This design was run with a modified .lib file in place of the original IHP SG13G2 PDK's. Gate delays, capacitances and power were changed (see the excerpt below), so these are not the results of the original IHP SG13G2. The PDK's .lef, .gds and wire RC files are unchanged.

File: src/rtl/vend_controller.sv
// Vending selection/credit controller: price table, credit accumulation,
// vend pulse and greedy change payout over a valid/ready hopper handshake.
module vend_controller #(
    parameter int N_ITEMS   = 9,
    parameter int IDX_W     = 4,
    parameter int MONEY_W   = 10,
    parameter int MAX_MONEY = 1000
) (
    input  logic               clk,
    input  logic               rst_n,
    input  logic               price_wr,
    input  logic [IDX_W-1:0]   price_idx,
    input  logic [MONEY_W-1:0] price_data,
    input  logic               coin_valid,
    input  logic [2:0]         coin_type,
    output logic               coin_rej,
    input  logic               sel_valid,
    input  logic [IDX_W-1:0]   sel_idx,
    output logic               sel_nak,
    input  logic               cancel,
    output logic               vend_valid,
    output logic [IDX_W-1:0]   vend_idx,
    output logic               chg_valid,
    output logic [2:0]         chg_type,
    input  logic               chg_ready,
    output logic [N_ITEMS-1:0] g_led,
    output logic [N_ITEMS-1:0] r_led,
    output logic [MONEY_W-1:0] disp_cents,
    output logic               busy,
    output logic [1:0]         state_dbg
);

    typedef enum logic [1:0] {
        S_IDLE   = 2'd0,
        S_CREDIT = 2'd1,
        S_VEND   = 2'd2,
        S_CHANGE = 2'd3
    } state_t;

    localparam logic [IDX_W:0]     N_ITEMS_L = (IDX_W+1)'(N_ITEMS);
    localparam logic [MONEY_W:0]   MAX_L     = (MONEY_W+1)'(MAX_MONEY);
    localparam logic [MONEY_W-1:0] FIVE      = MONEY_W'(5);

    // Handshake: a change coin transfers on every rising clk edge where
    // chg_valid && chg_ready; chg_type holds while chg_valid && !chg_ready.

    function automatic logic [MONEY_W-1:0] coin_value(input logic [2:0] code);
        case (code)
            3'd0:    coin_value = MONEY_W'(5);
            3'd1:    coin_value = MONEY_W'(10);
            3'd2:    coin_value = MONEY_W'(25);
            3'd3:    coin_value = MONEY_W'(50);
            3'd4:    coin_value = MONEY_W'(100);
            3'd5:    coin_value = MONEY_W'(500);
            default: coin_value = '0;
        endcase
    endfunction

    state_t             state_q, state_d;
    logic [MONEY_W-1:0] credit_q, credit_d;
    logic [MONEY_W-1:0] remain_q, remain_d;
    logic [MONEY_W-1:0] disp_q, disp_d;
    logic [IDX_W-1:0]   vend_idx_q, vend_idx_d;
    logic               coin_rej_q, coin_rej_d;
    logic               sel_nak_q, sel_nak_d;
    logic [MONEY_W-1:0] price_q [N_ITEMS];

    logic               price_we;
    logic               sel_in_range;
    logic [MONEY_W-1:0] sel_price;
    logic               sel_ok;
    logic               coin_code_ok;
    logic [MONEY_W-1:0] coin_val;
    logic [MONEY_W:0]   coin_sum;
    logic [2:0]         chg_code;
    logic [MONEY_W-1:0] chg_amt;

    assign price_we = price_wr && (state_q == S_IDLE)
                   && ({1'b0, price_idx} < N_ITEMS_L)
                   && ((price_data % FIVE) == '0);

    always_ff @(posedge clk or negedge rst_n) begin
        if (!rst_n) begin
            for (int i = 0; i < N_ITEMS; i++) price_q[i] <= '0;
        end else if (price_we) begin
            price_q[price_idx] <= price_data;
        end
    end

    always_comb begin
        sel_in_range = ({1'b0, sel_idx} < N_ITEMS_L);
        sel_price    = '0;
        if (sel_in_range) sel_price = price_q[sel_idx];
        sel_ok       = sel_in_range && (sel_price != '0) && (credit_q >= sel_price);
    end

    assign coin_code_ok = (coin_type <= 3'd5);
    assign coin_val     = coin_value(coin_type);
    assign coin_sum     = {1'b0, credit_q} + {1'b0, coin_val};

    // Greedy payout; remaining is always a multiple of 5, so code 0 finishes it.
    always_comb begin
        chg_code = 3'd0;
        if (remain_q >= MONEY_W'(100))     chg_code = 3'd4;
        else if (remain_q >= MONEY_W'(25)) chg_code = 3'd2;
        else if (remain_q >= MONEY_W'(10)) chg_code = 3'd1;
        chg_amt = coin_value(chg_code);
    end

    always_comb begin
        logic coin_blocked;
        state_d      = state_q;
        credit_d     = credit_q;
        remain_d     = remain_q;
        disp_d       = disp_q;
        vend_idx_d   = vend_idx_q;
        coin_rej_d   = 1'b0;
        sel_nak_d    = 1'b0;
        coin_blocked = 1'b1;

        case (state_q)
            S_IDLE: begin
                coin_blocked = 1'b0;
                if (sel_valid) disp_d = sel_price;
            end
            S_CREDIT: begin
                if (cancel) begin
                    state_d  = S_CHANGE;
                    remain_d = credit_q;
                    credit_d = '0;
                end else if (sel_valid) begin
                    if (sel_ok) begin
                        state_d    = S_VEND;
                        credit_d   = credit_q - sel_price;
                        vend_idx_d = sel_idx;
                    end else begin
                        sel_nak_d    = 1'b1;
                        coin_blocked = 1'b0;
                    end
                end else begin
                    coin_blocked = 1'b0;
                end
            end
            S_VEND: begin
                if (credit_q != '0) begin
                    state_d  = S_CHANGE;
                    remain_d = credit_q;
                    credit_d = '0;
                end else begin
                    state_d = S_IDLE;
                end
            end
            S_CHANGE: begin
                if (chg_ready) begin
                    remain_d = remain_q - chg_amt;
                    if (remain_d == '0) state_d = S_IDLE;
                end
            end
            default: state_d = S_IDLE;
        endcase

        // Coins lose to an accepted cancel/selection and to VEND/CHANGE.
        if (coin_valid) begin
            if (!coin_blocked && coin_code_ok && (coin_sum <= MAX_L)) begin
                credit_d = coin_sum[MONEY_W-1:0];
                if (state_q == S_IDLE) state_d = S_CREDIT;
            end else begin
                coin_rej_d = 1'b1;
            end
        end

        if ((state_d == S_IDLE) && (state_q != S_IDLE)) disp_d = '0;
    end

    always_ff @(posedge clk or negedge rst_n) begin
        if (!rst_n) begin
            state_q    <= S_IDLE;
            credit_q   <= '0;
            remain_q   <= '0;
            disp_q     <= '0;
            vend_idx_q <= '0;
            coin_rej_q <= 1'b0;
            sel_nak_q  <= 1'b0;
        end else begin
            state_q    <= state_d;
            credit_q   <= credit_d;
            remain_q   <= remain_d;
            disp_q     <= disp_d;
            vend_idx_q <= vend_idx_d;
            coin_rej_q <= coin_rej_d;
            sel_nak_q  <= sel_nak_d;
        end
    end

    always_comb begin
        g_led = '0;
        r_led = '0;
        for (int i = 0; i < N_ITEMS; i++) begin
            r_led[i] = (price_q[i] == '0);
            g_led[i] = (price_q[i] != '0) && (credit_q >= price_q[i]);
        end
    end

    always_comb begin
        disp_cents = disp_q;
        case (state_q)
            S_CREDIT: disp_cents = credit_q;
            S_CHANGE: disp_cents = remain_q;
            S_VEND:   disp_cents = '0;
            default:  disp_cents = disp_q;
        endcase
    end

    assign coin_rej   = coin_rej_q;
    assign sel_nak    = sel_nak_q;
    assign vend_valid = (state_q == S_VEND);
    assign vend_idx   = vend_idx_q;
    assign chg_valid  = (state_q == S_CHANGE);
    assign chg_type   = chg_code;
    assign busy       = (state_q == S_VEND) || (state_q == S_CHANGE);
    assign state_dbg  = state_q;

endmodule

File: config.mk
export PLATFORM = ihp-sg13g2
export DESIGN_NAME = vend_controller
export DESIGN_NICKNAME = d
export VERILOG_FILES = /design/src/rtl/vend_controller.sv
export SDC_FILE = /design/constraint.sdc
export NUM_CORES = 1
export LEC_CHECK = 0
export BUFFER_PORTS_ARGS = -buffer_cell sg13g2_buf_2
export CORE_MARGIN = 30
export CORE_UTILIZATION = 40
export CTS_CLUSTER_DIAMETER = 80
export DETAILED_ROUTE_END_ITERATION = 7
export LIB_FILES = /design/modified/sg13g2_stdcell_typ_1p20V_25C.lib
export PLACE_DENSITY = 0.61
export SYNTH_ARGS = -nofsm -noshare
export SYNTH_HDL_FRONTEND = slang
export SYNTH_SLANG_ARGS = --single-unit
File: constraint.sdc
create_clock -name clk -period 2.9 [get_ports clk]
set_input_delay 0.145 -clock clk [delete_from_list [all_inputs] [get_ports clk]]
set_output_delay 0.145 -clock clk [all_outputs]
set_load 0.1 [all_outputs]
File: ihp-sg13g2_excerpts/config.mk
# From ihp-sg13g2/config.mk (excerpt)
# A value set with ?= is a default, which the design's own settings replace.
export DONT_USE_CELLS += \
sg13g2_lgcp_1 \
sg13g2_sighold \
sg13g2_slgcp_1 \
sg13g2_dfrbp_2
export MIN_ROUTING_LAYER    ?= Metal2
export MAX_ROUTING_LAYER    ?= Metal5
File: ihp-sg13g2_excerpts/tech.lef
# From ihp-sg13g2/lef/sg13g2_tech.lef (excerpt)
LAYER Metal2
  TYPE ROUTING ;
  DIRECTION VERTICAL ;
  PITCH 0.48 ;
  WIDTH 0.20 ;
END Metal2
LAYER Metal3
  TYPE ROUTING ;
  DIRECTION HORIZONTAL ;
  PITCH 0.42 ;
  WIDTH 0.20 ;
END Metal3
LAYER Metal4
  TYPE ROUTING ;
  DIRECTION VERTICAL ;
  PITCH 0.48 ;
  WIDTH 0.20 ;
END Metal4
LAYER Metal5
  TYPE ROUTING ;
  DIRECTION HORIZONTAL ;
  PITCH 0.42 ;
  WIDTH 0.20 ;
END Metal5
# From ihp-sg13g2/lef/sg13g2_stdcell.lef (excerpt)
SITE CoreSite
  CLASS CORE ;
  SIZE 0.48 BY 3.78 ;
END CoreSite
File: ihp-sg13g2_excerpts/setRC.tcl
# From ihp-sg13g2/setRC.tcl (excerpt)
# kohm/um and pF/um, for estimates until the routed wires are extracted.
set_layer_rc -layer Metal2 -resistance 2.53519E-03 -capacitance 1.69121E-04
set_layer_rc -layer Metal3 -resistance 1.54329E-03 -capacitance 1.82832E-04
set_layer_rc -layer Metal4 -resistance 6.31424E-04 -capacitance 1.66454E-04
set_layer_rc -layer Metal5 -resistance 6.84051E-04 -capacitance 8.57431E-05
set_wire_rc -signal -resistance 2.07259E-03 -capacitance 1.73072E-04
set_wire_rc -clock -resistance 2.48603E-03 -capacitance 1.44812E-04
File: ihp-sg13g2_excerpts/modified/cells.lib
/* modified .lib (not the original values) */
/* Excerpt of the modified library that the flow read. It holds, for a selection of cell families,
   the type with the most instances after synthesis of run 1. It also covers part of the worst setup
   path after layout of run 1. Delay tables are given for some arcs of that path, cut to the rows
   and columns near its slews and loads. Of an arc's conditions, only those that set its delay on
   the path are kept. The other tables are samples, cut to their first index points. Other cells,
   attributes and tables are omitted. */
/* /design/modified/sg13g2_stdcell_typ_1p20V_25C.lib (modified) */
library (sg13g2_stdcell_typ_1p20V_25C) {
  delay_model : table_lookup;
  capacitive_load_unit (1,pf);
  leakage_power_unit : "1pW";
  time_unit : "1ns";
  voltage_unit : "1V";
  nom_voltage : 1.2;
  power_lut_template (POWER_7x7ds1) {
    variable_1 : input_transition_time;
    variable_2 : total_output_net_capacitance;
  }
  lu_table_template (TIMING_DELAY_7x7ds1) {
    variable_1 : input_net_transition;
    variable_2 : total_output_net_capacitance;
  }
  power_lut_template (passive_POWER_7x1ds1) {
    variable_1 : input_transition_time;
  }
  cell (sg13g2_a21oi_1) {
    area : 9.072;
    cell_leakage_power : 69.831;
    pin (Y) {
      direction : "output";
      function : "!((A1*A2)+B1)";
    }
    pin (A1) {
      direction : "input";
      capacitance : 0.00304406;
      rise_capacitance : 0.00301578;
      fall_capacitance : 0.00307234;
    }
    pin (A2) {
      direction : "input";
      capacitance : 0.00307998;
      rise_capacitance : 0.00312678;
      fall_capacitance : 0.00303319;
    }
    pin (B1) {
      direction : "input";
      capacitance : 0.00290707;
      rise_capacitance : 0.00297829;
      fall_capacitance : 0.00283587;
    }
  }
  cell (sg13g2_a221oi_1) {
    area : 14.5152;
    pin (Y) {
      direction : "output";
      function : "!((A1*A2)+(B1*B2)+C1)";
      timing () {
        related_pin : "A1";
        timing_sense : negative_unate;
        timing_type : combinational;
        when : "(A2 * B1 * !B2 * !C1)";
        cell_rise (TIMING_DELAY_7x7ds1) {
          index_1 ("0.0966, 0.174");
          index_2 ("0.001, 0.0234");
          values ( \
            "0.178381, 0.445896", \
            "0.204351, 0.476194" \
          );
        }
      }
    }
    pin (A1) {
      direction : "input";
      capacitance : 0.00299622;
      rise_capacitance : 0.00297066;
      fall_capacitance : 0.00302177;
    }
    pin (A2) {
      direction : "input";
      capacitance : 0.00303249;
      rise_capacitance : 0.00308127;
      fall_capacitance : 0.00298373;
    }
    pin (B1) {
      direction : "input";
      capacitance : 0.00295378;
      rise_capacitance : 0.00294537;
      fall_capacitance : 0.00296218;
    }
    pin (B2) {
      direction : "input";
      capacitance : 0.0030508;
      rise_capacitance : 0.0031161;
      fall_capacitance : 0.0029855;
    }
    pin (C1) {
      direction : "input";
      capacitance : 0.00288446;
      rise_capacitance : 0.0029627;
      fall_capacitance : 0.00280621;
    }
  }
  cell (sg13g2_and2_1) {
    area : 9.072;
    cell_leakage_power : 82.566;
    pin (X) {
      direction : "output";
      function : "(A*B)";
      timing () {
        related_pin : "A";
        timing_sense : positive_unate;
        timing_type : combinational;
        cell_rise (TIMING_DELAY_7x7ds1) {
          index_1 ("0.0186, 0.0966");
          index_2 ("0.001, 0.0234");
          values ( \
            "0.0563529, 0.11482", \
            "0.0837141, 0.143008" \
          );
        }
      }
    }
    pin (A) {
      direction : "input";
      capacitance : 0.00200862;
      rise_capacitance : 0.00201005;
      fall_capacitance : 0.00200718;
    }
    pin (B) {
      direction : "input";
      capacitance : 0.00200353;
      rise_capacitance : 0.00204571;
      fall_capacitance : 0.00196136;
    }
  }
  cell (sg13g2_buf_1) {
    area : 7.2576;
    cell_leakage_power : 65.087;
    pin (X) {
      direction : "output";
      function : "A";
    }
    pin (A) {
      direction : "input";
      capacitance : 0.00215022;
      rise_capacitance : 0.00217809;
      fall_capacitance : 0.00212235;
    }
  }
  cell (sg13g2_buf_2) {
    area : 9.072;
    pin (X) {
      direction : "output";
      function : "A";
      timing () {
        related_pin : "A";
        timing_sense : positive_unate;
        timing_type : combinational;
        cell_rise (TIMING_DELAY_7x7ds1) {
          index_1 ("0.0966, 0.174");
          index_2 ("0.001, 0.0468");
          values ( \
            "0.0832225, 0.146603", \
            "0.104782, 0.169482" \
          );
        }
      }
    }
    pin (A) {
      direction : "input";
      capacitance : 0.0024883;
      rise_capacitance : 0.00252985;
      fall_capacitance : 0.00244674;
    }
  }
  cell (sg13g2_dfrbpq_1) {
    area : 48.9888;
    cell_leakage_power : 423.728;
    pin (Q) {
      direction : "output";
      function : "IQ";
      timing () {
        related_pin : "CLK";
        timing_sense : non_unate;
        timing_type : rising_edge;
        cell_rise (TIMING_DELAY_7x7ds1) {
          index_1 ("0.0186, 0.0966");
          index_2 ("0.001, 0.0234, 0.039");
          values ( \
            "0.198516, 0.281376, 0.336387", \
            "0.246231, 0.329822, 0.38498" \
          );
        }
      }
    }
    pin (CLK) {
      direction : "input";
      capacitance : 0.00227114;
      rise_capacitance : 0.00243487;
      fall_capacitance : 0.00208012;
      internal_power () {
        rise_power (passive_POWER_7x1ds1) {
          index_1 ("0.0186, 0.0966, 0.174");
          values ( \
            "0.0165702, 0.0159907, 0.0160303" \
          );
        }
      }
    }
    pin (D) {
      direction : "input";
      capacitance : 0.00116409;
      rise_capacitance : 0.00115581;
      fall_capacitance : 0.00117237;
    }
    pin (RESET_B) {
      direction : "input";
      capacitance : 0.00417106;
      rise_capacitance : 0.0041792;
      fall_capacitance : 0.00416427;
    }
    ff (IQ,IQN) {
      clear : "RESET_B'";
      clocked_on : "CLK";
      next_state : "D";
    }
  }
  cell (sg13g2_inv_1) {
    area : 5.4432;
    cell_leakage_power : 39.062;
    pin (Y) {
      direction : "output";
      function : "!(A)";
      timing () {
        related_pin : "A";
        timing_sense : negative_unate;
        timing_type : combinational;
        cell_rise (TIMING_DELAY_7x7ds1) {
          index_1 ("0.0186, 0.0966, 0.174");
          index_2 ("0.001, 0.0234, 0.039");
          values ( \
            "0.0199478, 0.08235, 0.124293", \
            "0.0386384, 0.123558, 0.167172", \
            "0.0479755, 0.156199, 0.2049" \
          );
        }
      }
    }
    pin (A) {
      direction : "input";
      capacitance : 0.00266673;
      rise_capacitance : 0.00271486;
      fall_capacitance : 0.00261861;
    }
  }
  cell (sg13g2_mux2_1) {
    area : 18.144;
    cell_leakage_power : 231.559;
    pin (X) {
      direction : "output";
      function : "(!S*A0)+(S*A1)";
      timing () {
        related_pin : "A0";
        timing_sense : positive_unate;
        timing_type : combinational;
        cell_rise (TIMING_DELAY_7x7ds1) {
          index_1 ("0.0186, 0.0966, 0.174");
          index_2 ("0.001, 0.0234, 0.039");
          values ( \
            "0.0707639, 0.134018, 0.173778", \
            "0.102573, 0.166126, 0.205972", \
            "0.12422, 0.188572, 0.228546" \
          );
        }
      }
      internal_power () {
        related_pin : "S";
        rise_power (POWER_7x7ds1) {
          index_1 ("0.0186, 0.0966");
          index_2 ("0.001, 0.0234, 0.039");
          values ( \
            "0.0114367, 0.0119163, 0.0119509", \
            "0.0113216, 0.0117769, 0.0118505" \
          );
        }
      }
    }
    pin (A0) {
      direction : "input";
      capacitance : 0.00266933;
      rise_capacitance : 0.00271009;
      fall_capacitance : 0.00262856;
    }
    pin (A1) {
      direction : "input";
      capacitance : 0.00276923;
      rise_capacitance : 0.00280982;
      fall_capacitance : 0.00272863;
    }
    pin (S) {
      direction : "input";
      capacitance : 0.0048483;
      rise_capacitance : 0.00489273;
      fall_capacitance : 0.00480387;
    }
  }
  cell (sg13g2_nand2_1) {
    area : 7.2576;
    cell_leakage_power : 50.3723;
    pin (Y) {
      direction : "output";
      function : "!(A*B)";
    }
    pin (A) {
      direction : "input";
      capacitance : 0.0026262;
      rise_capacitance : 0.00266415;
      fall_capacitance : 0.00258824;
    }
    pin (B) {
      direction : "input";
      capacitance : 0.00271009;
      rise_capacitance : 0.00281739;
      fall_capacitance : 0.00260278;
    }
  }
  cell (sg13g2_nand3_1) {
    area : 9.072;
    pin (Y) {
      direction : "output";
      function : "!(A*B*C)";
      timing () {
        related_pin : "B";
        timing_sense : negative_unate;
        timing_type : combinational;
        cell_fall (TIMING_DELAY_7x7ds1) {
          index_1 ("0.0186, 0.0966");
          index_2 ("0.001, 0.0234, 0.039");
          values ( \
            "0.0522485, 0.18487, 0.276011", \
            "0.0777149, 0.218604, 0.310204" \
          );
        }
      }
    }
    pin (A) {
      direction : "input";
      capacitance : 0.00262059;
      rise_capacitance : 0.00265332;
      fall_capacitance : 0.00258786;
    }
    pin (B) {
      direction : "input";
      capacitance : 0.00273864;
      rise_capacitance : 0.00283457;
      fall_capacitance : 0.0026427;
    }
    pin (C) {
      direction : "input";
      capacitance : 0.00271104;
      rise_capacitance : 0.00282123;
      fall_capacitance : 0.00260086;
    }
  }
  cell (sg13g2_nor2_1) {
    area : 7.2576;
    cell_leakage_power : 56.388;
    pin (Y) {
      direction : "output";
      function : "!(A+B)";
    }
    pin (A) {
      direction : "input";
      capacitance : 0.0026758;
      rise_capacitance : 0.00265072;
      fall_capacitance : 0.00270088;
    }
    pin (B) {
      direction : "input";
      capacitance : 0.00256877;
      rise_capacitance : 0.00263364;
      fall_capacitance : 0.0025039;
    }
  }
  cell (sg13g2_nor2b_2) {
    area : 12.7008;
    pin (Y) {
      direction : "output";
      function : "!(A+!B_N)";
      timing () {
        related_pin : "B_N";
        timing_sense : positive_unate;
        timing_type : combinational;
        cell_rise (TIMING_DELAY_7x7ds1) {
          index_1 ("0.0966, 0.174");
          index_2 ("0.001, 0.0468, 0.078");
          values ( \
            "0.157388, 0.340371, 0.461984", \
            "0.191471, 0.375524, 0.497089" \
          );
        }
      }
    }
    pin (A) {
      direction : "input";
      capacitance : 0.00499105;
      rise_capacitance : 0.00512862;
      fall_capacitance : 0.00485349;
    }
    pin (B_N) {
      direction : "input";
      capacitance : 0.00235881;
      rise_capacitance : 0.00239802;
      fall_capacitance : 0.00231961;
    }
  }
  cell (sg13g2_o21ai_1) {
    area : 9.072;
    cell_leakage_power : 116.509;
    pin (Y) {
      direction : "output";
      function : "!((A1+A2)*B1)";
      timing () {
        related_pin : "A2";
        timing_sense : negative_unate;
        timing_type : combinational;
        cell_fall (TIMING_DELAY_7x7ds1) {
          index_1 ("0.0966, 0.174, 0.3294");
          index_2 ("0.001, 0.0234, 0.039");
          values ( \
            "0.0713248, 0.192365, 0.266483", \
            "0.0858093, 0.225323, 0.302955", \
            "0.102944, 0.278398, 0.365377" \
          );
        }
      }
      internal_power () {
        related_pin : "B1";
        rise_power (POWER_7x7ds1) {
          index_1 ("0.0186, 0.0966, 0.174");
          index_2 ("0.001, 0.0234, 0.039");
          values ( \
            "0.00233029, 0.00303695, 0.00302646", \
            "0.00211926, 0.00271218, 0.0027658", \
            "0.00232328, 0.00251313, 0.00270076" \
          );
        }
      }
    }
    pin (A1) {
      direction : "input";
      capacitance : 0.00300068;
      rise_capacitance : 0.00308312;
      fall_capacitance : 0.00291824;
    }
    pin (A2) {
      direction : "input";
      capacitance : 0.00297313;
      rise_capacitance : 0.00313951;
      fall_capacitance : 0.00280676;
    }
    pin (B1) {
      direction : "input";
      capacitance : 0.00285657;
      rise_capacitance : 0.00293666;
      fall_capacitance : 0.00277648;
    }
  }
  cell (sg13g2_or2_1) {
    area : 9.072;
    cell_leakage_power : 74.6817;
    pin (X) {
      direction : "output";
      function : "(A+B)";
      timing () {
        related_pin : "A";
        timing_sense : positive_unate;
        timing_type : combinational;
        cell_rise (TIMING_DELAY_7x7ds1) {
          index_1 ("0.0186, 0.0966");
          index_2 ("0.001, 0.0234, 0.039");
          values ( \
            "0.0563667, 0.122341, 0.165774", \
            "0.0935304, 0.160028, 0.203514" \
          );
        }
      }
    }
    pin (A) {
      direction : "input";
      capacitance : 0.0021725;
      rise_capacitance : 0.00216418;
      fall_capacitance : 0.00218081;
    }
    pin (B) {
      direction : "input";
      capacitance : 0.00202147;
      rise_capacitance : 0.00206708;
      fall_capacitance : 0.00197584;
    }
  }
  cell (sg13g2_xnor2_1) {
    area : 14.5152;
    cell_leakage_power : 128.546;
    pin (Y) {
      direction : "output";
      function : "!(A^B)";
      timing () {
        related_pin : "A";
        timing_sense : non_unate;
        timing_type : combinational;
        cell_rise (TIMING_DELAY_7x7ds1) {
          index_1 ("0.0186, 0.0966");
          index_2 ("0.001, 0.0234, 0.039");
          values ( \
            "0.0734347, 0.25166, 0.373068", \
            "0.110616, 0.295087, 0.416987" \
          );
        }
      }
    }
    pin (A) {
      direction : "input";
      capacitance : 0.00612775;
      rise_capacitance : 0.00616393;
      fall_capacitance : 0.00609157;
    }
    pin (B) {
      direction : "input";
      capacitance : 0.00554626;
      rise_capacitance : 0.00556947;
      fall_capacitance : 0.00552304;
    }
  }
}
Results with the modified .lib:
# Word level (Yosys, flattened, before mapping)
# Index checks and enable logic that the tools add are counted.
# totals
register_bits,128
word_cells,159
# op_classes
n_div,1
add_sub_neg,3
bitwise_logic,3
n_eq_ne,16
magnitude_cmp,20
n_reduce_logical,53
mux,47
# op_table
cell,count
$mux W10,16
$logic_not A10 Y1,11
$reduce_bool A10 Y1,11
$pmux W9 S6,2
$ge A10 B10 Y1,10
$bwmux W90,1
$pmux W10 S3,2
$bmux W10 S4,1
$demux W10 S4,1
$mux W2,10
$pmux W10 S2,1
$sub A10 B10 Y10,2
$logic_and A1 B1 Y1,18
$eq A3 B2 Y1 const B,4
$eq A3 B3 Y1 const B,4
$add A10 B10 Y11,1
$le A11 B10 Y1 const B,1
$ge A10 B4 Y1 const B,1
$ge A10 B5 Y1 const B,1
$ge A10 B7 Y1 const B,1
$ge A5 B5 Y1 const B,2
$mod A10 B3 Y10 const B,1
$mux W1,10
$not A4 Y5,2
20 further kinds,29

# Depth between registers and ports, before layout
# Gate-level depths: netlist of run 1.
# depth
word_depth,21
mapped_depth,19

# Worst setup path after synthesis of run 1
# Ideal clock, no wire load.
# synth_timing
path_type,register to output
startpoint,reg price_q[16] (netlist name)
endpoint,out g_led[7]
path_slack_ns,-0.836
arrival_time_ns,3.591
required_time_ns,2.755
path_stages_with_launch,5
path_cell_list,dfrbpq_1 -> buf_1 -> or4_1 -> nor4_1 -> a21oi_1
# synth_between
elab_chain_len,2
# synth_rtl
item,line,rtl
from (decl),66,logic [MONEY_W-1:0] price_q [N_ITEMS];
"from (signal, indexed assignment)",86,price_q[price_idx] <= price_data;
$ge A10 B10 Y1 / $reduce_bool A10 Y1 (equally long branches),200,g_led[i] = (price_q[i] != '0) && (credit_q >= price_q[i]);
$logic_and A1 B1 Y1 *,200,
to (decl),26,"output logic [N_ITEMS-1:0] g_led,"
# Mark *: on every way between the ends. The rest lies on a longest branch, timed or not.

# Worst setup path after layout of run 1
# layout_timing
startpoint,reg credit_q[1]
endpoint,reg credit_q[0]
# layout_between
elab_chain_len,11
# layout_rtl
item,line,rtl
from (decl),60,"logic [MONEY_W-1:0] credit_q, credit_d;"
from (signal assigned),186,credit_q <= credit_d;
$ge A10 B10 Y1,94,sel_ok = sel_in_range && (sel_price != '0) && (credit_q >= sel_price);
$logic_and A1 B1 Y1,94,
$mux W1,132,if (sel_ok) begin
$mux W1,131,end else if (sel_valid) begin
$mux W1,127,if (cancel) begin
$pmux W1 S2,121,case (state_q)
$logic_not A1 Y1,164,if (!coin_blocked && coin_code_ok && (coin_sum <= MAX_L)) begin
$logic_and A1 B1 Y1 (2 in series),164,
$mux W10,164,
$mux W10 *,163,if (coin_valid) begin
net credit_d[0],60,
# The timed path passes the listed nets; every way through them passes the cells marked *.
# A chain may end at the register's enable or synchronous reset.

# The excerpt's cells in the synthesized netlist of run 1
# synth_cell_usage
cell_type,count,total_area_um2
o21ai_1,134,1215.6
dfrbpq_1,128,6270.6
mux2_1,118,2141.0
nand2_1,111,805.6
nor2_1,110,798.3
buf_1,96,696.7
a21oi_1,85,771.1
inv_1,76,413.7
a221oi_1,35,508.0
nand3_1,23,208.7
buf_2,22,199.6
xnor2_1,20,290.3
and2_1,16,145.2
or2_1,13,117.9
nor2b_2,1,12.7
types not in the excerpt (22),318,4000.6
total,1306,18595.6

# Slew, load and delay along the final worst setup path of run 1
# With extracted wires. A load is pins plus wire; the timer also models wire resistance, so a delay can differ from the table's value at that load.
# layout_path_start
path_type,register to register
launch_clk_at_ns,0.3163
# layout_arcs
cell_type,arc,edges,wire_delay_in_ns,input_slew_ns,fanout,load_pF,arc_delay_ns
dfrbpq_1,CLK -> Q,rise -> rise,0.0000,0.0215,5,0.0273,0.2965
nor2b_2,B_N -> Y,rise -> rise,0.0005,0.1478,3,0.0139,0.2317
o21ai_1,A2 -> Y,rise -> fall,0.0001,0.1113,2,0.0076,0.1107
buf_1,A -> X,fall -> fall,0.0001,0.0753,5,0.0187,0.1076
a221oi_1,B2 -> Y,fall -> rise,0.0002,0.0595,2,0.0145,0.3215
o21ai_1,A2 -> Y,rise -> fall,0.0003,0.3176,3,0.0148,0.2076
a221oi_1,B1 -> Y,fall -> rise,0.0002,0.1518,2,0.0105,0.2962
o21ai_1,A2 -> Y,rise -> fall,0.0002,0.2549,2,0.0087,0.1493
a221oi_1,A1 -> Y,fall -> rise,0.0001,0.0990,1,0.0040,0.2145
buf_2,A -> X,rise -> rise,0.0000,0.1645,2,0.0126,0.1184
nor2_2,A -> Y,rise -> fall,0.0003,0.0372,4,0.0211,0.0774
buf_1,A -> X,fall -> fall,0.0003,0.0763,4,0.0197,0.1103
a22oi_1,B1 -> Y,fall -> rise,0.0002,0.0622,1,0.0110,0.1773
nand2b_1,A_N -> Y,rise -> rise,0.0002,0.1710,1,0.0042,0.1127
nand3_1,B -> Y,rise -> fall,0.0000,0.0380,1,0.0031,0.0711
# layout_path_end
arrival_time_ns,2.9219
required_time_ns,3.0546
path_slack_ns,0.1327

Results with the modified .lib:
==> results.md, run 1 <==
* Ant. Diodes at 0
* Synthesized area at 0.01860 mm²
* CP Capture Type: flip-flop
* Area leader, netlist: dfrbpq_1
* Starting Density at 40.86%
* DR DRC count at 0
* CTS tree: done
* Synth top area cells: dfrbpq_1 34%, mux2_1 12%, o21ai_1 6.5%
* Headroom to the max-slew limit at 80.55%
* Row cnt at 56
* Status: complete, but fails checks
* Maximum clock frequency at 361.4 MHz
* Slew at the pin closest to its max-slew limit at 0.4877 ns
* Worst flop-to-flop path endpoint: credit_q[0]
* WL/cell at 31.24 µm
* Critical-path cell list: nor2b_2, o21ai_1, buf_1, a221oi_1, o21ai_1, a221oi_1, o21ai_1, a221oi_1, buf_2, nor2_2, buf_1, a22oi_1, nand2b_1, nand3_1
* Reg clk slew, reported paths at 0.02 ns
* Pre-antenna DRT Iters at 5
* Setup CP Type: flip-flop to flip-flop
* Hold Path Class: input pin to flip-flop
* Tot GR Track Use at 7.806%
* Critical path buffers and inverters at 3
* Synth Net Count at 1334
* Clock share of power at 23.9%
* Dpl hpwl at 36180 µm
* Seq pwr share at 39.6%
* Num tapcells at 0
* Min Hold Slack at 0.02988 ns
* #FFs+latches synth at 128
* Maximum net fanout on the critical path at 5
* Clk Latency, worst-skew pair at 0.32 ns
* Leakage power at 1056 nW
* Combinational share of power at 36.5%
* Layout cell share with drive strength beyond 1 at 12.42%
* Switching Share at 31.61%
* Crit path max-delay family: compound AO/OA/AOI/OAI gates
* DRT antenna net count at 0
* Peak supply drop at 7.092 mV
* Placed cells at 1406
* Mapped Cells at 1306
* Core Region at 0.04552 mm²
* Post-synth top area share at 33.72%
* Finish-stage setup viols at 0
* IO Pins at 70
* First-pass GRT wire length at 69520 µm
* Port bufs at 69
* Final Non-Filler Cells at 1465
* Setup crit start: credit_q[1]
* H-tree Lvls at 5
* Startpoint types: flip-flop
* NetSw at 3.479 mW
* Maxcap violations at 0
* Fillers at 2748
* Via Count at 10170
* Number of global-route vias before repair at 9895
* Vias per cell at 6.942
* Endpoints failing hold at 0
* Synthesis warning total at 1
* Design Area, Final at 0.02114 mm²
* Sequential share of the synthesized area at 33.72%
* Largest net degree at the start of global routing at 17
* RSZ-0062 raised after global routing: true
* Register area at 0.006271 mm²
* Main flop type after synthesis: dfrbpq_1
* Sink Count at 128
* Slowest CP cell: a221oi_1
* Min Tclk post-route at 2.767 ns
* Initial antenna violation count at 0
* Worst R2R Path Depth at 14
* Total wire length at 45760 µm
* Failing checks: max-fanout violations
* TritonCTS Buffers at 49
* Nets at 1495
* Horiz. Die Dim at 275.6 µm
* DIE HEIGHT at 275.6 µm
* Worst Path Arrival at 2.92 ns
* Root buffer cell: buf_8
* Post-DP Area at 0.01937 mm²
* Yosys cell types at 37
* Grt ovf at 0
* Post-route clock period utilization at 95.42%
* Worst R2R Start: credit_q[1]
* Pins over their fanout limit at 1
* Die area at 0.07597 mm²
* Worst EP required at 3.05 ns
* Multi-input logic area at 0.01091 mm²
* CTS max path bufs at 3
* Slowest stage delay, CP at 0.32 ns
* Gpl congestion at 0.5120
* Critical path depth at 14
* Fin. max-slew vios at 0
* Layout Skew at 0.005646 ns
* Crit path to: credit_q[0]
* Slack of the worst reg-to-reg path at 0.13 ns
* Power Density at 520.5 mW/mm²
* Area grow syn2layout at 13.69%
* Detailed Route Iter0 Violations at 615
* Int Pwr at 7.525 mW
* Avg Synthesized Cell Area at 14.24 µm²
cell usage in the layout, fill, tap and decap left out, drive strengths merged, types with 35 or more instances in the layout:
master	count
a21oi	89
mux2	118
buf	288
o21ai	134
a22oi	53
dfrbpq	128
nor3	55
inv	78
nand2	111
nor2	111
a221oi	35
final cells by class:
type | count | area share [%]
Inverter | 78 | 2.051
Clock buffer | 49 | 7.114
Timing Repair Buffer | 242 | 9.585
Multi-Input combinational cell | 968 | 51.59
Sequential cell | 128 | 29.66
synth_stat cells (4+ instances only):
| master | n |
|---|---|
| nor4_1 | 29 |
| and2_1 | 16 |
| mux2_1 | 118 |
| inv_1 | 76 |
| and4_1 | 10 |
| a21o_1 | 27 |
| xnor2_1 | 20 |
| nor2_1 | 110 |
| xor2_1 | 5 |
| buf_4 | 9 |
| a21oi_2 | 4 |
| a21oi_1 | 85 |
| nor3_1 | 53 |
| nand2_1 | 111 |
| buf_8 | 5 |
| buf_1 | 96 |
| dfrbpq_1 | 128 |
| mux4_1 | 17 |
| a22oi_1 | 53 |
| or4_1 | 4 |
| a221oi_1 | 35 |
| nor2b_1 | 33 |
| buf_2 | 22 |
| o21ai_1 | 134 |
| nand4_1 | 10 |
| nand2b_1 | 34 |
| or2_1 | 13 |
| nand3_1 | 23 |
| nand3b_1 | 6 |
| or3_1 | 8 |
worst register-to-register path, stage by stage, from the launching register on:
cell and delay (ns):
dfrbpq_1 0.30, nor2b_2 0.23, o21ai_1 0.11, buf_1 0.11, a221oi_1 0.32, o21ai_1 0.21
a221oi_1 0.30, o21ai_1 0.15, a221oi_1 0.21, buf_2 0.12, nor2_2 0.08, buf_1 0.11
a22oi_1 0.18, nand2b_1 0.11, nand3_1 0.07
power by group through the flow:
stage	combinational [mW]	clock (mW)	sequential [mW]
6_report	4.02	2.63	4.35
3_5_place_dp	3.88	0	4.38
5_1_grt	4.30	2.73	4.38
2_1_floorplan	2.91	0	4.41
3_3_place_gp	3.86	0	4.38
4_1_cts	3.93	2.63	4.36
routing by layer:
layer / part of all wire, % / wire [µm] / vias to the layer above / global-route usage, %
Metal5: 0 / 0 / - / 0
Metal4: 4.1 / 1875 / 0 / 0.1458
Metal3: 42 / 19350 / 325 / 11.83
Metal2: 54 / 24540 / 4791 / 20.12
Metal1: - / - / 5054 / -
repair_timing:
item / CTS / global route
cloned: 0 / 0
resized for setup: 5 / 27
setup buffers: 1 / 6
endpoints found under the hold margin: 2 / 1
endpoints found under the setup margin: 7 / 20
hold buffers: 2 / 1
pin swaps: 1 / 13
worst min-delay path by stage:
stage / from / to / cells after the start
5_1_grt: price_data[1] / price_q[81] / 2
3_5_place_dp: coin_valid / coin_rej / 3
4_1_cts: price_data[4] / price_q[84] / 2
2_1_floorplan: sel_valid / sel_nak / 1
6_report: price_data[4] / price_q[84] / 2
3_3_place_gp: coin_valid / coin_rej / 3
flip-flops by register name (all words and copies together) (netlist names):
| signal | flops |
|---|---|
| coin_rej | 1 |
| credit_q | 10 |
| disp_q | 10 |
| price_q | 90 |
| remain_q | 10 |
| sel_nak | 1 |
| state_dbg | 2 |
| vend_idx | 4 |
cells by family (layout without fill, tap and decap cells):
family	count (synthesis)	count (layout)	share of synthesized area [%]
compound gates	338	338	18.66
xor+xnor	25	25	1.951
buf+inv	210	369	8.459
flops	128	128	33.72
mux	135	135	15.00
simple gates	470	470	22.21
metrics by stage:
| stage | power (mW) | util, % | setup WS (ns) | TNS, ns |
|---|---|---|---|---|
| 5_1_grt | 11.41 | 46.45 | -0.09857 | -0.1301 |
| 4_1_cts | 10.92 | 46.00 | 0.02575 | 0 |
| 2_1_floorplan | 7.313 | - | 0.03224 | 0 |
| 3_3_place_gp | 8.243 | 42.55 | 0.01434 | 0 |
| 6_report | 11.00 | 46.45 | 0.1327 | 0 |
| 3_5_place_dp | 8.264 | 42.55 | -0.01148 | -0.01148 |
Power figures use the tool's default switching activity.
==> inputs of run 2 (changes only) <==
REMOVE_ABC_BUFFERS = 1   (was default)
Results with the modified .lib:
==> results.md, run 2 (synthesized netlist as in run 1, its figures left out) <==
* Status: complete, but fails checks
* Failing checks: max-fanout violations
* Num tapcells at 0 (unchanged)
* Placed cells at 1416 (+0.71%)
* Worst R2R Start: credit_q[1]
* Die area at 0.07597 mm² (unchanged)
* Endpoints failing hold at 0 (unchanged)
* Post-route clock period utilization at 91.72% (-3.7 points)
* Initial antenna violation count at 0 (unchanged)
* Worst flop-to-flop path endpoint: credit_q[4]
* Hold Path Class: input pin to flip-flop
* TritonCTS Buffers at 49 (unchanged)
* DIE HEIGHT at 275.6 µm (unchanged)
* H-tree Lvls at 5 (unchanged)
* RSZ-0062 raised after global routing: true
* Dpl hpwl at 36380 µm (+0.53%)
* Combinational share of power at 36.6% (about the same)
* Worst EP required at 2.76 ns (-0.29 ns)
* Via Count at 10234 (+0.63%)
* Power Density at 520.7 mW/mm² (about the same)
* Worst Path Arrival at 2.51 ns (-0.41 ns)
* WL/cell at 31.34 µm (+0.34%)
* First-pass GRT wire length at 69620 µm (+0.16%)
* Startpoint types: flip-flop
* Ant. Diodes at 0 (unchanged)
* Hold depth at 3 (+1)
* Fin. max-slew vios at 0 (unchanged)
* Design Area, Final at 0.02122 mm² (+0.39%)
* CP Capture Type: output port
* Peak supply drop at 21.04 mV (+200%)
* Total Power at 11.05 mW (+0.42%)
* Layout Skew at 0.006495 ns (+0.0008488 ns)
* Seq pwr share at 39.7% (about the same)
* Int Pwr at 7.589 mW (+0.84%)
* Post-layout util at 46.63% (+0.18 points)
* Clk Latency, worst-skew pair at 0.32 ns (about the same)
* Clock share of power at 23.7% (-0.2 points)
* Most flops, register: price_q
* Root buffer cell: buf_8
* Slowest stage delay, CP at 0.28 ns (-0.04 ns)
* Reg clk slew, reported paths at 0.02 ns (about the same)
* Slack of the worst reg-to-reg path at 0.24 ns (+0.11 ns)
* Number of global-route vias before repair at 10026 (+1.3%)
* Gpl congestion at 0.5080 (-0.78%)
* NetSw at 3.462 mW (-0.49%)
* Area grow syn2layout at 14.13%
* Pins over their fanout limit at 1 (unchanged)
* Row cnt at 56 (unchanged)
* DRT antenna net count at 0 (unchanged)
* Commonest non-fill, non-tap cells in the layout: 155 x buf_1, 134 x o21ai_1, 125 x dfrbpq_1, 118 x mux2_1, 111 x nand2_1
* Sink Count at 128 (unchanged)
* Layout cell share with drive strength beyond 1 at 11.59% (-0.84 points)
* DR DRC count at 0 (unchanged)
* Min Hold Slack at 0.02495 ns (-0.004931 ns)
* Grt ovf at 0 (unchanged)
* Maximum net fanout on the critical path at 8 (+3)
* Hold path startpoint: coin_valid
* CTS tree: done
* Vias per cell at 6.934 (-0.12%)
* Maximum clock frequency at 376.0 MHz (+4.0%)
* Nets at 1506 (+0.74%)
* Headroom to the max-slew limit at 77.81% (-2.7 points)
* Largest register FFs at 90 (unchanged)
* Switching Share at 31.32% (-0.29 points)
* Detailed Route Iter0 Violations at 691 (+12%)
* Starting Density at 40.86% (unchanged)
* Leakage power at 1055 nW (about the same)
* Horiz. Die Dim at 275.6 µm (unchanged)
* CTS max path bufs at 3 (unchanged)
* Pre-antenna DRT Iters at 5 (unchanged)
* Slew at the pin closest to its max-slew limit at 0.5564 ns (+0.06867 ns)
* Core Region at 0.04552 mm² (unchanged)
* Slowest CP cell: dfrbpq_2
* Worst R2R Path Depth at 14 (unchanged)
* Setup CP Type: flip-flop to output port
* Largest net degree at the start of global routing at 17 (unchanged)
* Most common cell after layout, fill and taps aside: buf_1
* Port bufs at 69 (unchanged)
* Maxcap violations at 0 (unchanged)
* Total wire length at 46260 µm (+1.1%)
* IO Pins at 70 (unchanged)
* Final Non-Filler Cells at 1476 (+0.75%)
* Hold endpoint: coin_rej
* Post-DP Area at 0.01938 mm² (about the same)
* Tot GR Track Use at 7.818% (+0.011 points)
* Finish-stage setup viols at 0 (unchanged)
* Min Tclk post-route at 2.660 ns (-0.1075 ns)
* Critical-path cell list: buf_2, buf_4, buf_1, a22oi_1, nor3_1, a221oi_1, a21o_1, a221oi_1, nor4_1, a21oi_1, a21oi_1, nand2b_1, a21oi_2, buf_8
[run 2: worst max-delay path by stage]
stage                 from          end  slack, ns
3_5_place_dp    sel_idx[2]  credit_q[9]      -0.02
6_report       credit_q[2]     g_led[7]       0.24
5_1_grt        credit_q[0]  credit_q[4]      -0.03
2_1_floorplan  price_q[13]     g_led[7]      -0.83
3_3_place_gp    sel_idx[2]  credit_q[9]      -0.05
4_1_cts        credit_q[2]     g_led[7]       0.02
[run 2: layout make-up]
cell class	count	area, µm²
flip-flops and latches	128	6276
repair buffers	253	2215
fillers	2750	24290
multi-input cells	968	10800
clock buffers	49	1504
inverters	78	433.6
[run 2: routing by layer]
metal / track usage (%) / wire length, µm / vias to the layer above
Metal1: - / - / 5076
Metal2: 18.83 / 22910 / 4791
Metal3: 12.82 / 21210 / 357
Metal4: 0.2355 / 2020 / 10
Metal5: 0 / 120 / -
[run 2: power groups by stage]
stage / Sequential (mW) / Combinational (mW) / Clock (mW)
after floorplan: 4.61 / 2.46 / 0
final: 4.38 / 4.04 / 2.62
after detailed placement: 4.40 / 3.85 / 0
after global placement: 4.40 / 3.83 / 0
after global routing: 4.41 / 4.35 / 2.73
after CTS: 4.38 / 3.89 / 2.64
[run 2: critical path, delay by kind of cell, from the launching register on]
kind | cells | cell delay [ns]
buffers and inverters | 4 | 0.56
and+or+nand+nor | 3 | 0.44
DFF | 1 | 0.28
AOI/OAI and AO/OA | 7 | 0.91
[run 2: per-stage QoR]
step,setup TNS (ns),worst slack (ns)
floorplan,-17.83,-0.8294
global placement,-0.08101,-0.04708
detailed placement,-0.03431,-0.01703
CTS,0,0.02172
global route,-0.04518,-0.02667
finish,0,0.2402
[run 2: repair_timing]
action / 4_1_cts / 5_1_grt
pin swaps: 0 / 19
setup buffers: 0 / 10
setup endpoints to repair: 4 / 16
hold buffers: 1 / 0
gates cloned: 0 / 0
gates resized for setup: 4 / 34
hold endpoints to repair: 1 / 0
==> inputs of run 3 (changes only) <==
MAX_ROUTING_LAYER = Metal4   (was default)
TNS_END_PERCENT = 5   (was default)
Results with the modified .lib:
==> results.md, run 3 (synthesized netlist as in run 1, its figures left out) <==
* Status: complete, but fails checks
* Failing checks: max-fanout violations
* Fin. max-slew vios at 0 (unchanged)
* Vias per cell at 6.954 (+0.29%)
* H-tree Lvls at 5 (unchanged)
* Setup crit start: price_q[41]
* Slack of the worst reg-to-reg path at 0.18 ns (-0.06 ns)
* Post-layout util at 46.35% (-0.28 points)
* Final Non-Filler Cells at 1472 (-0.27%)
* Initial antenna violation count at 0 (unchanged)
* Tot GR Track Use at 10.81% (+3.0 points)
* Hold Path Class: input pin to flip-flop
* Metal4 Use GR at 0.1626% (-0.073 points)
* CTS max path bufs at 3 (unchanged)
* Worst EP required at 3.04 ns (+0.28 ns)
* CTS tree: done
* Horiz. Die Dim at 275.6 µm (unchanged)
* First-pass GRT wire length at 69750 µm (+0.19%)
* Fin worst setup slack at 0.1835 ns (-0.05673 ns)
* Finish-stage setup viols at 0 (unchanged)
* Total wire length at 46180 µm (-0.16%)
* Grt ovf at 0 (unchanged)
* Num tapcells at 0 (unchanged)
* WL/cell at 31.38 µm (+0.11%)
* Fillers at 2750 (unchanged)
* Worst R2R Path Depth at 15 (+1)
* Worst flop-to-flop path endpoint: credit_q[5]
* Dpl hpwl at 36380 µm (unchanged)
* Total Power at 10.98 mW (-0.64%)
* Number of global-route vias before repair at 10063 (+0.37%)
* Hold path startpoint: coin_valid
* Combinational share of power at 36.2% (-0.4 points)
* Clock share of power at 23.9% (+0.2 points)
* Commonest non-fill, non-tap cells in the layout: 154 x buf_1, 134 x o21ai_1, 126 x dfrbpq_1, 118 x mux2_1, 111 x nand2_1
* Startpoint types: flip-flop
* Root buffer cell: buf_8
* DIE HEIGHT at 275.6 µm (unchanged)
* NetSw at 3.452 mW (-0.27%)
* Gpl congestion at 0.6292 (+24%)
* RSZ-0062 raised after global routing: true
* Layout Skew at 0.01722 ns (+0.01073 ns)
* Setup CP Type: flip-flop to flip-flop
* Area grow syn2layout at 13.44%
* Die area at 0.07597 mm² (unchanged)
* Ant. Diodes at 0 (unchanged)
* Reg clk slew, reported paths at 0.02 ns (about the same)
* Starting Density at 40.86% (unchanged)
* Sink Count at 128 (unchanged)
* Largest register FFs at 90 (unchanged)
* DRT antenna net count at 0 (unchanged)
* DR DRC count at 0 (unchanged)
* Headroom to the max-slew limit at 74.71% (-3.1 points)
* Most common cell after layout, fill and taps aside: buf_1
* Pre-CTS WS at -0.01703 ns (unchanged)
* Seq pwr share at 39.9% (+0.2 points)
* Slew at the pin closest to its max-slew limit at 0.6342 ns (+0.07778 ns)
* Busiest grt layer: Metal2
* Detailed Route Iter0 Violations at 651 (-5.8%)
* Int Pwr at 7.528 mW (-0.80%)
* IO Pins at 70 (unchanged)
* Maximum clock frequency at 368.1 MHz (-2.1%)
* Worst Path Arrival at 2.86 ns (+0.35 ns)
* Pins over their fanout limit at 1 (unchanged)
* Via Count at 10236 (+0.020%)
* Maximum net fanout on the critical path at 8 (unchanged)
* CP Capture Type: flip-flop
* Row cnt at 56 (unchanged)
* Hold endpoint: coin_rej
* Switching Share at 31.44% (+0.11 points)
* TritonCTS Buffers at 49 (unchanged)
* Pre-antenna DRT Iters at 5 (unchanged)
* GR Util Metal3 at 12.84% (+0.027 points)
* Most flops, register: price_q
* Min Tclk post-route at 2.717 ns (+0.05673 ns)
* Core Region at 0.04552 mm² (unchanged)
* Post-route clock period utilization at 93.67% (+2.0 points)
* Leakage power at 1059 nW (+0.42%)
* Peak supply drop at 20.84 mV (-0.92%)
* Nets at 1502 (-0.27%)
* Maxcap violations at 0 (unchanged)
* Hold depth at 3 (unchanged)
* Metal2 Usage GRT at 18.88% (+0.050 points)
* Layout cell share with drive strength beyond 1 at 11.21% (-0.38 points)
* Placed cells at 1416 (unchanged)
* Endpoints failing hold at 0 (unchanged)
* Largest net degree at the start of global routing at 17 (unchanged)
* Worst R2R Start: price_q[41]
* Clk Latency, worst-skew pair at 0.32 ns (about the same)
* Power Density at 520.5 mW/mm² (about the same)
* Port bufs at 69 (unchanged)
[run 3: cell types whose count changed in the layout (fill, tap and decap cells not counted), sizes merged]
cell  change
buf       -4
[run 3: how the worst max path moves through the flow]
stage	depth (start not counted)	to
final	15	credit_q[5]
after global routing	15	g_led[4]
after CTS	14	g_led[7]
after detailed placement	15	credit_q[9]
after global placement	15	credit_q[9]
after floorplan	3	g_led[7]
[run 3: final cells by class]
class	count	area, µm²	share of cell area, %
sequential	128	6274	29.74
clock buffer	49	1504	7.129
inverter	78	433.6	2.055
multi-input combinational	968	10780	51.11
timing repair buffer	249	2103	9.967
[run 3: stage by stage]
stage / TNS, ns / cell area, µm² / hold WS (ns)
after global placement: -0.08101 / 19380 / 0.3365
after CTS: 0 / 20920 / 0.003781
after global routing: -0.04277 / 21100 / 0.02192
after floorplan: -17.83 / 17450 / 0.2387
final: 0 / 21100 / 0.02954
after detailed placement: -0.03431 / 19380 / 0.3387
[run 3: power groups by stage]
| stage | clock (mW) | combinational [mW] | sequential [mW] |
|---|---|---|---|
| after floorplan | 0 | 2.46 | 4.61 |
| after global placement | 0 | 3.83 | 4.40 |
| after detailed placement | 0 | 3.85 | 4.40 |
| after CTS | 2.64 | 3.89 | 4.38 |
| after global routing | 2.73 | 4.28 | 4.41 |
| final | 2.62 | 3.98 | 4.38 |
[run 3: repair_timing]
action | CTS | global route
hold endpoints to repair | 1 | 0
hold buffers | 1 | 0
gates resized for setup | 4 | 24
endpoints found under the setup margin | 4 | 16
setup buffers | 0 | 6
pin swaps | 0 | 13
[run 3: metal layers]
metal / vias up / wire length, µm
Metal3: 369 / 21380
Metal5: - / 0
Metal4: 0 / 1960
Metal1: 5065 / -
Metal2: 4802 / 22840
[run 3: critical path, stage by stage, from the launching register on]
cell and delay (ns):
dfrbpq_1 0.30, mux4_1 0.21, nor2_1 0.05, nor3_1 0.26, a21o_1 0.23, a21o_1 0.21
a21oi_2 0.16, a21o_1 0.21, a221oi_1 0.19, buf_1 0.13, nor4_2 0.05, buf_2 0.09
buf_2 0.10, buf_2 0.09, a221oi_1 0.19, a21oi_1 0.08
